<file path="src/rtl/mem_access_ctrl_pkg.sv">
`default_nettype none
// ============================================================================
//  Module      : mem_access_ctrl_pkg
//  Description : Shared constants, default sizes and FSM encoding for the
//                word-array access sequencer.
//  Revision    : 1.0  initial release
// ============================================================================
package mem_access_ctrl_pkg;

    localparam int DEF_NUM_WORDS = 8;
    localparam int DEF_ADDR_W    = 3;
    localparam int DEF_DATA_W    = 8;

    // Polarity of the shared word RW line
    localparam logic RW_READ  = 1'b1;
    localparam logic RW_WRITE = 1'b0;

    typedef enum logic [2:0] {
        ST_IDLE         = 3'd0,
        ST_SETUP        = 3'd1,
        ST_ACCESS       = 3'd2,
        ST_CAPTURE      = 3'd3,
        ST_RESP         = 3'd4,
        ST_VERIFY_SETUP = 3'd5,
        ST_VERIFY_READ  = 3'd6
    } state_t;

endpackage
`default_nettype wire

</file>
<file path="src/rtl/mem_access_ctrl_if.sv">
`default_nettype none
// ============================================================================
//  Module      : mem_access_ctrl_if
//  Description : Request/response handshake plus shared word-array bus.
//                master = requester and word array side, slave = controller.
//  Revision    : 1.0  initial release
// ============================================================================
interface mem_access_ctrl_if
    import mem_access_ctrl_pkg::*;
#(
    parameter int NUM_WORDS = DEF_NUM_WORDS,
    parameter int ADDR_W    = DEF_ADDR_W,
    parameter int DATA_W    = DEF_DATA_W
);
    logic                 req_valid;
    logic                 req_ready;
    logic                 req_write;
    logic [ADDR_W-1:0]    req_addr;
    logic [DATA_W-1:0]    req_wdata;
    logic                 rsp_valid;
    logic                 rsp_ready;
    logic [DATA_W-1:0]    rsp_rdata;
    logic                 rsp_err;
    logic [NUM_WORDS-1:0] word_sel;
    logic                 word_rw;
    logic [DATA_W-1:0]    word_din;
    logic [DATA_W-1:0]    word_dout;

    modport master (
        output req_valid, req_write, req_addr, req_wdata, rsp_ready, word_dout,
        input  req_ready, rsp_valid, rsp_rdata, rsp_err, word_sel, word_rw, word_din
    );

    modport slave (
        input  req_valid, req_write, req_addr, req_wdata, rsp_ready, word_dout,
        output req_ready, rsp_valid, rsp_rdata, rsp_err, word_sel, word_rw, word_din
    );

endinterface
`default_nettype wire

</file>
<file path="src/rtl/mem_access_ctrl_addr_decoder.sv">
`default_nettype none
// ============================================================================
//  Module      : mem_access_ctrl_addr_decoder
//  Description : Combinational word index to one-hot select with range flag.
//                Out-of-range addresses produce an all-zero select.
//  Revision    : 1.0  initial release
// ============================================================================
module mem_access_ctrl_addr_decoder
    import mem_access_ctrl_pkg::*;
#(
    parameter int NUM_WORDS = DEF_NUM_WORDS,
    parameter int ADDR_W    = DEF_ADDR_W
) (
    input  wire logic [ADDR_W-1:0]    addr_i,
    output logic      [NUM_WORDS-1:0] sel_o,
    output logic                      in_range_o
);

    // One comparator per word; an index past NUM_WORDS-1 matches nothing
    for (genvar gi = 0; gi < NUM_WORDS; gi++) begin : g_sel
        assign sel_o[gi] = (addr_i == ADDR_W'(gi));
    end

    // Extra bit keeps NUM_WORDS == 2**ADDR_W representable
    assign in_range_o = ({1'b0, addr_i} < (ADDR_W + 1)'(NUM_WORDS));

endmodule
`default_nettype wire

</file>
<file path="src/rtl/mem_access_ctrl.sv">
`default_nettype none
// ============================================================================
//  Module      : mem_access_ctrl
//  Description : Single-request sequencer in front of the word array. Settles
//                RW/data one cycle before asserting the one-hot select, holds
//                them while selected, captures read data, returns a response.
//                Optional macro MEM_WRITE_VERIFY_EN adds a read-back compare
//                after every write.
//  Revision    : 1.0  initial release
// ============================================================================
module mem_access_ctrl
    import mem_access_ctrl_pkg::*;
#(
    parameter int NUM_WORDS = DEF_NUM_WORDS,
    parameter int ADDR_W    = DEF_ADDR_W,
    parameter int DATA_W    = DEF_DATA_W
) (
    input  wire logic        clk,
    input  wire logic        rst_n,
    mem_access_ctrl_if.slave bus
);

    state_t               state_q;
    logic                 write_q;
    logic [ADDR_W-1:0]    addr_q;
    logic                 req_ready_q;
    logic                 rsp_valid_q;
    logic [DATA_W-1:0]    rsp_rdata_q;
    logic                 rsp_err_q;
    logic [NUM_WORDS-1:0] word_sel_q;
    logic                 word_rw_q;
    logic [DATA_W-1:0]    word_din_q;

    logic [NUM_WORDS-1:0] w_sel_onehot;
    logic                 w_in_range;

    mem_access_ctrl_addr_decoder #(
        .NUM_WORDS (NUM_WORDS),
        .ADDR_W    (ADDR_W)
    ) u_dec (
        .addr_i     (addr_q),
        .sel_o      (w_sel_onehot),
        .in_range_o (w_in_range)
    );

    // Sequencer FSM; every bus output is a register updated with the state
    always_ff @(posedge clk or negedge rst_n) begin
        if (!rst_n) begin
            state_q     <= ST_IDLE;
            write_q     <= 1'b0;
            addr_q      <= '0;
            req_ready_q <= 1'b0;
            rsp_valid_q <= 1'b0;
            rsp_rdata_q <= '0;
            rsp_err_q   <= 1'b0;
            word_sel_q  <= '0;
            word_rw_q   <= RW_READ;
            word_din_q  <= '0;
        end else begin
            case (state_q)
                ST_IDLE: begin
                    req_ready_q <= 1'b1;
                    if (bus.req_valid && req_ready_q) begin
                        req_ready_q <= 1'b0;
                        write_q     <= bus.req_write;
                        addr_q      <= bus.req_addr;
                        word_rw_q   <= bus.req_write ? RW_WRITE : RW_READ;
                        word_din_q  <= bus.req_wdata;
                        state_q     <= ST_SETUP;
                    end
                end
                ST_SETUP: begin
                    // Decoder yields all zeros for an out-of-range index
                    word_sel_q <= w_sel_onehot;
                    state_q    <= ST_ACCESS;
                end
                ST_ACCESS: begin
                    if (write_q) begin
                        word_sel_q <= '0;
                        word_rw_q  <= RW_READ;
`ifdef MEM_WRITE_VERIFY_EN
                        state_q    <= ST_VERIFY_SETUP;
`else
                        rsp_err_q   <= !w_in_range;
                        rsp_valid_q <= 1'b1;
                        state_q     <= ST_RESP;
`endif
                    end else begin
                        // Select and read polarity stay put for the capture cycle
                        state_q <= ST_CAPTURE;
                    end
                end
                ST_CAPTURE: begin
                    word_sel_q  <= '0;
                    rsp_rdata_q <= w_in_range ? bus.word_dout : '0;
                    rsp_err_q   <= !w_in_range;
                    rsp_valid_q <= 1'b1;
                    state_q     <= ST_RESP;
                end
`ifdef MEM_WRITE_VERIFY_EN
                ST_VERIFY_SETUP: begin
                    word_sel_q <= w_sel_onehot;
                    state_q    <= ST_VERIFY_READ;
                end
                ST_VERIFY_READ: begin
                    // word_din_q still holds the written value
                    word_sel_q  <= '0;
                    rsp_err_q   <= !w_in_range || (bus.word_dout != word_din_q);
                    rsp_valid_q <= 1'b1;
                    state_q     <= ST_RESP;
                end
`endif
                ST_RESP: begin
                    if (bus.rsp_ready) begin
                        rsp_valid_q <= 1'b0;
                        rsp_rdata_q <= '0;
                        rsp_err_q   <= 1'b0;
                        req_ready_q <= 1'b1;
                        state_q     <= ST_IDLE;
                    end
                end
                default: begin
                    word_sel_q  <= '0;
                    word_rw_q   <= RW_READ;
                    rsp_valid_q <= 1'b0;
                    state_q     <= ST_IDLE;
                end
            endcase
        end
    end

    assign bus.req_ready = req_ready_q;
    assign bus.rsp_valid = rsp_valid_q;
    assign bus.rsp_rdata = rsp_rdata_q;
    assign bus.rsp_err   = rsp_err_q;
    assign bus.word_sel  = word_sel_q;
    assign bus.word_rw   = word_rw_q;
    assign bus.word_din  = word_din_q;

endmodule
`default_nettype wire

</file>
<file path="src/flat_wrapper.sv">
// flat-port wrapper written by rule: the top's interface ports become plain ports
module mem_access_ctrl_flat import mem_access_ctrl_pkg::*;
#(
    parameter int NUM_WORDS = DEF_NUM_WORDS,
    parameter int ADDR_W    = DEF_ADDR_W,
    parameter int DATA_W    = DEF_DATA_W
)
  (clk, rst_n, bus_req_valid, bus_req_write, bus_req_addr, bus_req_wdata, bus_rsp_ready, bus_word_dout, bus_req_ready, bus_rsp_valid, bus_rsp_rdata, bus_rsp_err, bus_word_sel, bus_word_rw, bus_word_din);
  mem_access_ctrl_if #(.NUM_WORDS(NUM_WORDS), .ADDR_W(ADDR_W), .DATA_W(DATA_W)) bus_i ();
  input  wire logic clk;
  input  wire logic rst_n;
  input wire logic [$bits(bus_i.req_valid)-1:0] bus_req_valid;
  input wire logic [$bits(bus_i.req_write)-1:0] bus_req_write;
  input wire logic [$bits(bus_i.req_addr)-1:0] bus_req_addr;
  input wire logic [$bits(bus_i.req_wdata)-1:0] bus_req_wdata;
  input wire logic [$bits(bus_i.rsp_ready)-1:0] bus_rsp_ready;
  input wire logic [$bits(bus_i.word_dout)-1:0] bus_word_dout;
  output wire logic [$bits(bus_i.req_ready)-1:0] bus_req_ready;
  output wire logic [$bits(bus_i.rsp_valid)-1:0] bus_rsp_valid;
  output wire logic [$bits(bus_i.rsp_rdata)-1:0] bus_rsp_rdata;
  output wire logic [$bits(bus_i.rsp_err)-1:0] bus_rsp_err;
  output wire logic [$bits(bus_i.word_sel)-1:0] bus_word_sel;
  output wire logic [$bits(bus_i.word_rw)-1:0] bus_word_rw;
  output wire logic [$bits(bus_i.word_din)-1:0] bus_word_din;
  assign bus_i.req_valid = bus_req_valid;
  assign bus_i.req_write = bus_req_write;
  assign bus_i.req_addr = bus_req_addr;
  assign bus_i.req_wdata = bus_req_wdata;
  assign bus_i.rsp_ready = bus_rsp_ready;
  assign bus_i.word_dout = bus_word_dout;
  assign bus_req_ready = bus_i.req_ready;
  assign bus_rsp_valid = bus_i.rsp_valid;
  assign bus_rsp_rdata = bus_i.rsp_rdata;
  assign bus_rsp_err = bus_i.rsp_err;
  assign bus_word_sel = bus_i.word_sel;
  assign bus_word_rw = bus_i.word_rw;
  assign bus_word_din = bus_i.word_din;
  mem_access_ctrl #(.NUM_WORDS(NUM_WORDS), .ADDR_W(ADDR_W), .DATA_W(DATA_W)) u_core (.clk(clk), .rst_n(rst_n), .bus(bus_i));
endmodule
</file>
<file path="config.mk">
export PLATFORM = asap7
export DESIGN_NAME = mem_access_ctrl_flat
export DESIGN_NICKNAME = d
export VERILOG_FILES = /design/src/rtl/mem_access_ctrl_pkg.sv /design/src/rtl/mem_access_ctrl_if.sv /design/src/rtl/mem_access_ctrl_addr_decoder.sv /design/src/rtl/mem_access_ctrl.sv /design/src/flat_wrapper.sv
export SDC_FILE = /design/constraint.sdc
export NUM_CORES = 1
export LEC_CHECK = 0
export BUFFER_PORTS_ARGS = -buffer_cell BUFx2_ASAP7_75t_R
export CELL_PAD_IN_SITES_DETAIL_PLACEMENT = 0
export CELL_PAD_IN_SITES_GLOBAL_PLACEMENT = 2
export CORE_ASPECT_RATIO = 0.9
export CORE_UTILIZATION = 30
export CORNER = BC
export CTS_CLUSTER_SIZE = 14
export DETAILED_ROUTE_END_ITERATION = 10
export MAX_ROUTING_LAYER = M5
export PLACE_DENSITY = 0.85
export SYNTH_ARGS = -nofsm -noshare
export SYNTH_HDL_FRONTEND = slang
export SYNTH_SLANG_ARGS = --single-unit
</file>
<file path="constraint.sdc">
# times in ps, capacitances in fF
create_clock -name clk -period 140 [get_ports clk]
set_clock_uncertainty 5 [all_clocks]
set_input_delay 21 -clock clk [delete_from_list [all_inputs] [get_ports clk]]
set_output_delay 21 -clock clk [all_outputs]
set_load 5 [all_outputs]
</file>
# After elaboration in Yosys (flattened, before gate mapping)
# Index checks and enable logic that the tools add are counted.
# W data, S select, Z words.
# op_classes
mux	19
div	0
mul	0
addsub	0
eq_ne	14
n_shift	0
bitwise_logic	3
order_cmp	0
reduce_logical	17
# ops
cell	n
$pmux W8 S3	1
$mux W8	2
$pmux W8 S2	1
$eq A3 B3 Y1 const B	5
$pmux W3 S5	1
$eq A3 B2 Y1 const B	4
$reduce_and A2 Y1	5
$mux W3	3
$reduce_and A3 Y1	3
$mux W1	7
$eq A3 B1 Y1 const B	2
$logic_not A3 Y1	2
$pmux W1 S3	2
$ne A2 B1 Y1 const B	2
$pmux W1 S4	1
$reduce_bool A2 Y1	2
$reduce_or A2 Y1	2
$not A1 Y1	3
$reduce_bool A3 Y1	1
$reduce_or A3 Y1	1
$ne A2 B2 Y1 const B	1
$pmux W1 S2	1
$logic_and A1 B1 Y1	1
# totals
inputBits	24
ram_bits	0
mem_count	0
ff_bits	35
latch_bits	0
mem_bits_ro	0
out_inout_bits	28

# Longest topological paths before layout
# Gate-level depths: netlist of run 1.
# logic_depth
depth_word	4
depth_mapped	5
ltp_nobuf	3

# Modules after synthesis
# Synthesis of run 1 repeated with hierarchy kept, for this count alone.
# unflattened
cells_unflattened	170
area_unflattened_um2	24.640
# by_module_without_submodules
module	area_per_inst_um2	cells_each	instances
mem_access_ctrl	23.386	156	1
mem_access_ctrl_addr_decoder	1.254	14	1

# Least setup slack after synthesis of run 1
# OpenSTA, ideal clock, no wires.
# synth_timing
path_type	register -> register
startpoint	reg u_core.state_q[1]
endpoint	reg u_core.rsp_rdata_q[1], in the netlist u_core.bus.rsp_rdata[1]
period_less_slack_ps	154.7
path_buffers	2
setup_slack_ps	-14.7
t_required_ps	120.3
t_arrival_ps	134.9
stages_incl_launch_ff	6
cell_sequence	DFFASRHQNx1 BUFx6f INVx1 BUFx2 AND4x1 AO31x2
# synth_via
elab_chain_len	3
# synth_lines
item	line_no	text
start, declared	mem_access_ctrl.sv:23	state_t state_q;
start signal, assigned	mem_access_ctrl.sv:49	state_q <= ST_IDLE;
start signal, assigned	mem_access_ctrl.sv:69	state_q <= ST_SETUP;
start signal, assigned	mem_access_ctrl.sv:75	state_q <= ST_ACCESS;
$eq A3 B3 Y1 or $eq A3 B2 Y1 (tied branches)	mem_access_ctrl.sv:60	case (state_q)
$ne A2 B2 Y1 (no line) or $reduce_bool A2 Y1 (tied branches)	--	
$reduce_and A2 Y1 (no line)	--	
end signal, assigned	mem_access_ctrl.sv:95	rsp_rdata_q <= w_in_range ? bus.word_dout : '0;
end, declared	mem_access_ctrl.sv:28	logic [DATA_W-1:0] rsp_rdata_q;
# Several ways; a longest one is shown, not always the timed one.
# A chain may end at the register's enable or synchronous reset.

# Worst setup path after layout of run 1
# layout_timing
startpoint	reg u_core.req_ready_q, in the netlist u_core.bus.req_ready
endpoint	out bus_req_ready
# layout_lines
item	line_no	text
start, declared	mem_access_ctrl.sv:26	logic req_ready_q;
start signal, assigned	mem_access_ctrl.sv:52	req_ready_q <= 1'b0;
start signal, assigned	mem_access_ctrl.sv:62	req_ready_q <= 1'b1;
start signal, assigned	mem_access_ctrl.sv:64	req_ready_q <= 1'b0;
end, declared	flat_wrapper.sv:18	output wire logic [$bits(bus_i.req_ready)-1:0] bus_req_ready;
# No word-level cell between the ends.

==> results of run 1 <==
-- per-stage QoR --
step                cells  power, mW  utilization [%]
floorplan             194       1.55                -
global placement      310       1.79             40.7
detailed placement    310       1.80             40.7
CTS                   343       2.22             45.7
global route          351       2.41             47.5
finish                351       2.33             47.5
-- power breakdown --
group	switching (mW)	internal (mW)
logic	0.735	0.752
registers	0.0797	0.547
clock network	0.131	0.0881
-- sequential cells by signal, indices dropped and copies added, names as in the netlist --
name                  cells
u_core.addr_q             3
u_core.bus.req_ready      1
u_core.bus.rsp_rdata      8
u_core.bus.rsp_valid      1
u_core.bus.word_din       8
u_core.bus.word_rw        1
u_core.bus.word_sel       8
u_core.state_q            3
u_core.write_q            1
-- final timing paths --
kind | slack (ps) | to | from
hold reg to reg | 42 | u_core.bus.word_sel[5]$_DFFE_PN0P_ | u_core.bus.word_sel[5]$_DFFE_PN0P_
max in group asynchronous | 79 | u_core.bus.word_din[6]$_DFFE_PN0P_ | rst_n
min in group clk | 3 | u_core.bus.word_din[4]$_DFFE_PN0P_ | bus_req_wdata[4]
setup reg to reg | -15 | u_core.addr_q[2]$_DFFE_PN0P_ | u_core.state_q[0]$_DFFE_PN0P_
setup / recovery | -15 | bus_req_ready | u_core.bus.req_ready$_DFFE_PN0P_
hold / removal | 2 | u_core.bus.word_rw$_DFFE_PN1P_ | rst_n
-- cell families (layout without fill, tap and decap cells) --
kind of cell	count (synthesis)	after routing	share of synthesized area [%]
compound gates	39	39	21.1
buf+inv	50	143	11.5
other cells	2	35	0.349
simple gates	36	38	15.6
flops	34	34	51.4
-- area by class of cell --
cell class	instances	share of cell area, %
tie	35	4.02
clock inverter	2	0.383
clock buffer	6	1.42
timing repair buffer	99	23.7
inverter	36	4.45
multi-input combinational	77	27.4
tap	62	4.75
sequential	34	33.9
-- metal layers --
metal	vias up	wire, um	track usage [%]
M7	-	0	-
M1	785	-	-
M4	19	57	2.45
M3	129	276	11.3
M5	0	12	1.16
M6	0	0	-
M2	1085	270	15.9
-- timing repair --
action	4_1_cts	5_1_grt
cloned	5	0
resized for setup	27	35
setup buffers	8	9
hold endpoints to repair	28	0
pin swaps	15	5
endpoints found under the setup margin	38	58
hold buffers	13	0
-- critical path, cell delays in order (launching register included) --
cell and delay, ps:
DFFASRHQNx1 49, INVx2 12, BUFx6f 15, BUFx6f 13
-- cells in the final DEF (no fill, tap or decap), types with 2 or more instances in the layout --
cell type,synthesis,layout
DFFASRHQNx1,34,34
AND4x2,2,2
OR4x2,1,2
AND3x1,3,3
AND5x2,0,5
AO21x1,6,5
OA21x2,3,3
BUFx4f,2,5
BUFx2,6,43
OR3x4,2,2
INVx2,0,8
AO21x2,9,10
AND5x1,12,7
INVx3,0,2
AND4x1,8,8
AND2x2,4,3
INVx1,36,28
AO31x2,8,8
BUFx3,4,43
BUFx6f,2,13
AO32x1,9,9
AND2x4,1,3
TIEHIx1,1,34
==> results.sh, run 1 <==
export IMPL_status="finished, violations left"
export IMPL_violations="negative setup slack"
export IMPL_synthTopCellsByCount="36 x INVx1, 34 x DFFASRHQNx1, 12 x AND5x1, 9 x AO21x2, 9 x AO32x1"
export IMPL_path_clk_slew_ps=26
export IMPL_start_util_pct=31.3
export IMPL_cts_max_level=2
export IMPL_p_leak_nw=19.7
export IMPL_post_drt_via_cell_ratio=5.75
export IMPL_yosysSeqAreaShare_pct=51.4
export IMPL_synth_ff_type="DFFASRHQNx1"
export IMPL_fin_nets=312
export IMPL_drive_gt1_share_pct=54.3
export IMPL_drt_pre_antenna_iters=3
export IMPL_slew_headroom_pct=80.8
export IMPL_hold_ws_ps=1.93
export IMPL_cts_tree="built"
export IMPL_cts_made_buffers=5
export IMPL_crit_required_ps=114
export IMPL_yosysWarnings=1
export IMPL_grt_ovfl_total=0
export IMPL_worstSetupEndpointType="output port"
export IMPL_antenna_cells=0
export IMPL_syn2layout_area_growth_pct=51.7
export IMPL_synth_area_leaders="DFFASRHQNx1 51%, AO31x2 7.4%, INVx1 6.3%, AND5x1 5.6%, AO32x1 4.2%"
export IMPL_grt_max_degree=18
export IMPL_synthArstFlopShare_pct=100
export IMPL_via_count=2018
export IMPL_syn_cell_area_sq_um=25.1
export IMPL_wl_per_cell_um=1.75
export IMPL_wl_um=616
export IMPL_synth_area_leader_cell="DFFASRHQNx1"
export IMPL_clk_path_buf_depth=2
export IMPL_worst_pin_slew_ps=61.5
export IMPL_drv_slew=0
export IMPL_cp_start_kind="register"
export IMPL_fillCellCount=413
export IMPL_io_pins=52
export IMPL_synth_top_area_share_pct=51.4
export IMPL_grt_first_pass_wirelength_um=974
export IMPL_row_count=31
export IMPL_seq_area_sq_um=12.9
export IMPL_crit_type="reg -> out"
export IMPL_powerDensity_nw_per_um2=61300
export IMPL_dpl_cell_area_sq_um=32.5
export IMPL_fmax_mhz=6440
export IMPL_multi_input_area_sq_um=10.4
export IMPL_clk_latency_ps=38
export IMPL_die_area_sq_um=124
export IMPL_worst_r2r_path_depth=4
export IMPL_setup_ws_ps=-15.2
export IMPL_detail_route_antenna_nets=0
export IMPL_synthDistinctLibCells=28
export IMPL_port_buffers=50
export IMPL_gp_congestion=0.546
export IMPL_ys_ff_latch=34
export IMPL_tns_ps=-337
export IMPL_syn_area_per_cell_sq_um=0.156
export IMPL_hpwlAfterDp_um=418
export IMPL_maxCapViolCount=0
export IMPL_remaining_drc_errors=0
export IMPL_vdd_ir_drop_max_v=0.0140
export IMPL_final_hold_viol_count=0
export IMPL_rsz0062_at_grt="true"
export IMPL_fp_coreArea_sq_um=80.0
export IMPL_finish_instance_area_sq_um=38.0
export IMPL_path_max_fanout=4
export IMPL_root_buffer="BUFx2"
export IMPL_grt_pass1_vias=1929
export IMPL_min_path_type="in -> async"
export IMPL_yosysMostFrequentCell="INVx1"
export IMPL_min_period_ps=155
export IMPL_die_h_um=10.7
export IMPL_cts_sinks=34
export IMPL_critPathArrivalTime_ps=129
export IMPL_fp_dieW_um=11.6
export IMPL_drt_iter0_drc=49
export IMPL_netlist_instances=161
export IMPL_min_period_over_period_pct=111
export IMPL_finalSetupViolations=34
export IMPL_track_usage_pct=8.20
export IMPL_post_place_ws_ps=-15.1
Note: power is estimated with default switching activity, not from simulation.
==> inputs of run 2 (changes only) <==
--- a/config.mk
+++ b/config.mk
@@ -14,7 +14,7 @@
 export CTS_CLUSTER_SIZE = 14
 export DETAILED_ROUTE_END_ITERATION = 10
 export MAX_ROUTING_LAYER = M5
-export PLACE_DENSITY = 0.85
+export PLACE_DENSITY_LB_ADDON = 0.1
 export SYNTH_ARGS = -nofsm -noshare
 export SYNTH_HDL_FRONTEND = slang
 export SYNTH_SLANG_ARGS = --single-unit
==> run 2 against run 1 <==
Register-to-register slack gained 2 ps. Cell area grew 2.6%. Critical endpoint unchanged. Worst hold slack better by 1.6 ps. The flow still finishes with violations (negative setup slack).
==> results.sh, run 2 (synthesis results as in run 1) <==
export IMPL_remaining_drc_errors=0
export IMPL_grt_max_degree=24
export IMPL_path_max_fanout=2
export IMPL_critPathArrivalTime_ps=128
export IMPL_min_period_ps=154
export IMPL_finish_instance_area_sq_um=39.0
export IMPL_die_h_um=10.7
export IMPL_row_count=31
export IMPL_setup_ws_ps=-13.7
export IMPL_via_count=2035
export IMPL_final_hold_viol_count=0
export IMPL_die_area_sq_um=124
export IMPL_violations="negative setup slack"
export IMPL_grt_pass1_vias=1893
export IMPL_crit_type="reg -> out"
export IMPL_wl_per_cell_um=1.69
export IMPL_slew_headroom_pct=87.3
export IMPL_cp_cell_sequence="INVx1, BUFx3, BUFx6f"
export IMPL_layout_common_cells="51 x BUFx3, 41 x BUFx2, 34 x INVx1, 34 x DFFASRHQNx1, 34 x TIEHIx1"
export IMPL_detail_route_antenna_nets=0
export IMPL_fmax_mhz=6510
export IMPL_track_usage_pct=7.86
export IMPL_cpMaxStageDelayCell="DFFASRHQNx1"
export IMPL_worst_pin_slew_ps=40.5
export IMPL_io_pins=52
export IMPL_path_clk_slew_ps=27
export IMPL_maxCapViolCount=0
export IMPL_rsz0062_at_grt="true"
export IMPL_crit_required_ps=114
export IMPL_drive_gt1_share_pct=54.3
export IMPL_wl_um=593
export IMPL_min_path_type="in -> async"
export IMPL_min_period_over_period_pct=110
export IMPL_cts_sinks=34
export IMPL_cts_tree="built"
export IMPL_worstSetupEndpointType="output port"
export IMPL_gp_congestion=0.534
export IMPL_dpl_cell_area_sq_um=32.7
export IMPL_cts_max_level=2
export IMPL_hpwlAfterDp_um=406
export IMPL_finalSetupViolations=34
export IMPL_reg2reg_to="u_core.bus.rsp_rdata[2]$_DFFE_PN0P_"
export IMPL_drv_slew=0
export IMPL_slowest_delay_ps=47
export IMPL_start_util_pct=31.3
export IMPL_powerDensity_nw_per_um2=59700
export IMPL_drt_iter0_drc=57
export IMPL_fillCellCount=471
export IMPL_p_leak_nw=19.9
export IMPL_clk_path_buf_depth=2
export IMPL_r2r_start="u_core.state_q[0]$_DFFE_PN0P_"
export IMPL_vdd_ir_drop_max_v=0.0106
export IMPL_clk_latency_ps=39
export IMPL_antenna_cells=0
export IMPL_drt_pre_antenna_iters=4
export IMPL_syn2layout_area_growth_pct=55.6
export IMPL_status="finished, violations left"
export IMPL_grt_ovfl_total=0
export IMPL_post_drt_via_cell_ratio=5.80
export IMPL_fin_nets=312
export IMPL_rrSetupSlack_ps=-13
export IMPL_final_util_pct=48.8
export IMPL_fp_coreArea_sq_um=80.0
export IMPL_port_buffers=50
export IMPL_root_buffer="BUFx2"
export IMPL_cp_start_kind="register"
export IMPL_layout_commonest_cell="BUFx3"
export IMPL_worst_r2r_path_depth=4
export IMPL_fp_dieW_um=11.6
export IMPL_cts_made_buffers=5
export IMPL_grt_first_pass_wirelength_um=939
## run 2: cell type report
class	count	area, sq um	area share [%]
sequential	34	12.9	33.0
clock inverter	3	0.248	0.635
tie	35	1.53	3.92
tap	62	1.81	4.63
multi-input combinational	77	11.6	29.8
inverter	36	1.60	4.11
timing repair buffer	99	8.95	22.9
clock buffer	5	0.365	0.934
## run 2: per-stage QoR
stage / setup TNS (ps) / hold slack, ps / cells / worst slack, ps / total power [mW]
2_1_floorplan: -145 / -9.79 / 194 / -9.13 / 1.55
4_1_cts: -310 / 1.56 / 341 / -15.1 / 2.23
5_1_grt: -498 / 2.09 / 351 / -20.9 / 2.42
3_3_place_gp: -227 / 20.1 / 312 / -13.0 / 1.81
6_report: -305 / 3.58 / 351 / -13.7 / 2.33
3_5_place_dp: -248 / 20.2 / 312 / -14.2 / 1.81
## run 2: power breakdown
part | internal (mW) | leakage, nW | switching [mW]
registers | 0.547 | 3.76 | 0.0751
clock network | 0.0618 | 0.397 | 0.141
logic | 0.760 | 15.8 | 0.747
total | 1.37 | 19.9 | 0.963
## run 2: worst max path at each step
stage | start | end | slack, ps | cells after the start
final | u_core.bus.req_ready$_DFFE_PN0P_ | bus_req_ready | -14 | 3
after detailed placement | u_core.state_q[0]$_DFFE_PN0P_ | u_core.bus.word_din[6]$_DFFE_PN0P_ | -14 | 4
after CTS | u_core.bus.req_ready$_DFFE_PN0P_ | bus_req_ready | -15 | 3
after global routing | u_core.bus.req_ready$_DFFE_PN0P_ | bus_req_ready | -21 | 3
after global placement | u_core.state_q[0]$_DFFE_PN0P_ | u_core.bus.word_din[1]$_DFFE_PN0P_ | -13 | 4
after floorplan | u_core.state_q[1]$_DFFE_PN0P_ | u_core.bus.word_din[0]$_DFFE_PN0P_ | -9 | 5
## run 2: layer usage
| layer | track usage (%) | wire (um) | vias up |
|---|---|---|---|
| M7 | - | 0 | - |
| M6 | - | 0 | 0 |
| M4 | 2.00 | 35 | 27 |
| M3 | 11.4 | 283 | 88 |
| M2 | 14.2 | 253 | 1135 |
| M5 | 1.99 | 22 | 0 |
| M1 | - | - | 785 |
## run 2: critical path, delay by kind of cell (launching register included)
kind	cells	cell delay, ps
flops	1	47
buf+inv	3	41
## run 2: timing repair
item,CTS,global route
hold endpoints to repair,21,0
pin swaps,23,10
setup endpoints to repair,46,61
gates cloned,4,0
hold buffers,12,0
setup buffers,5,10
resized for setup,36,21
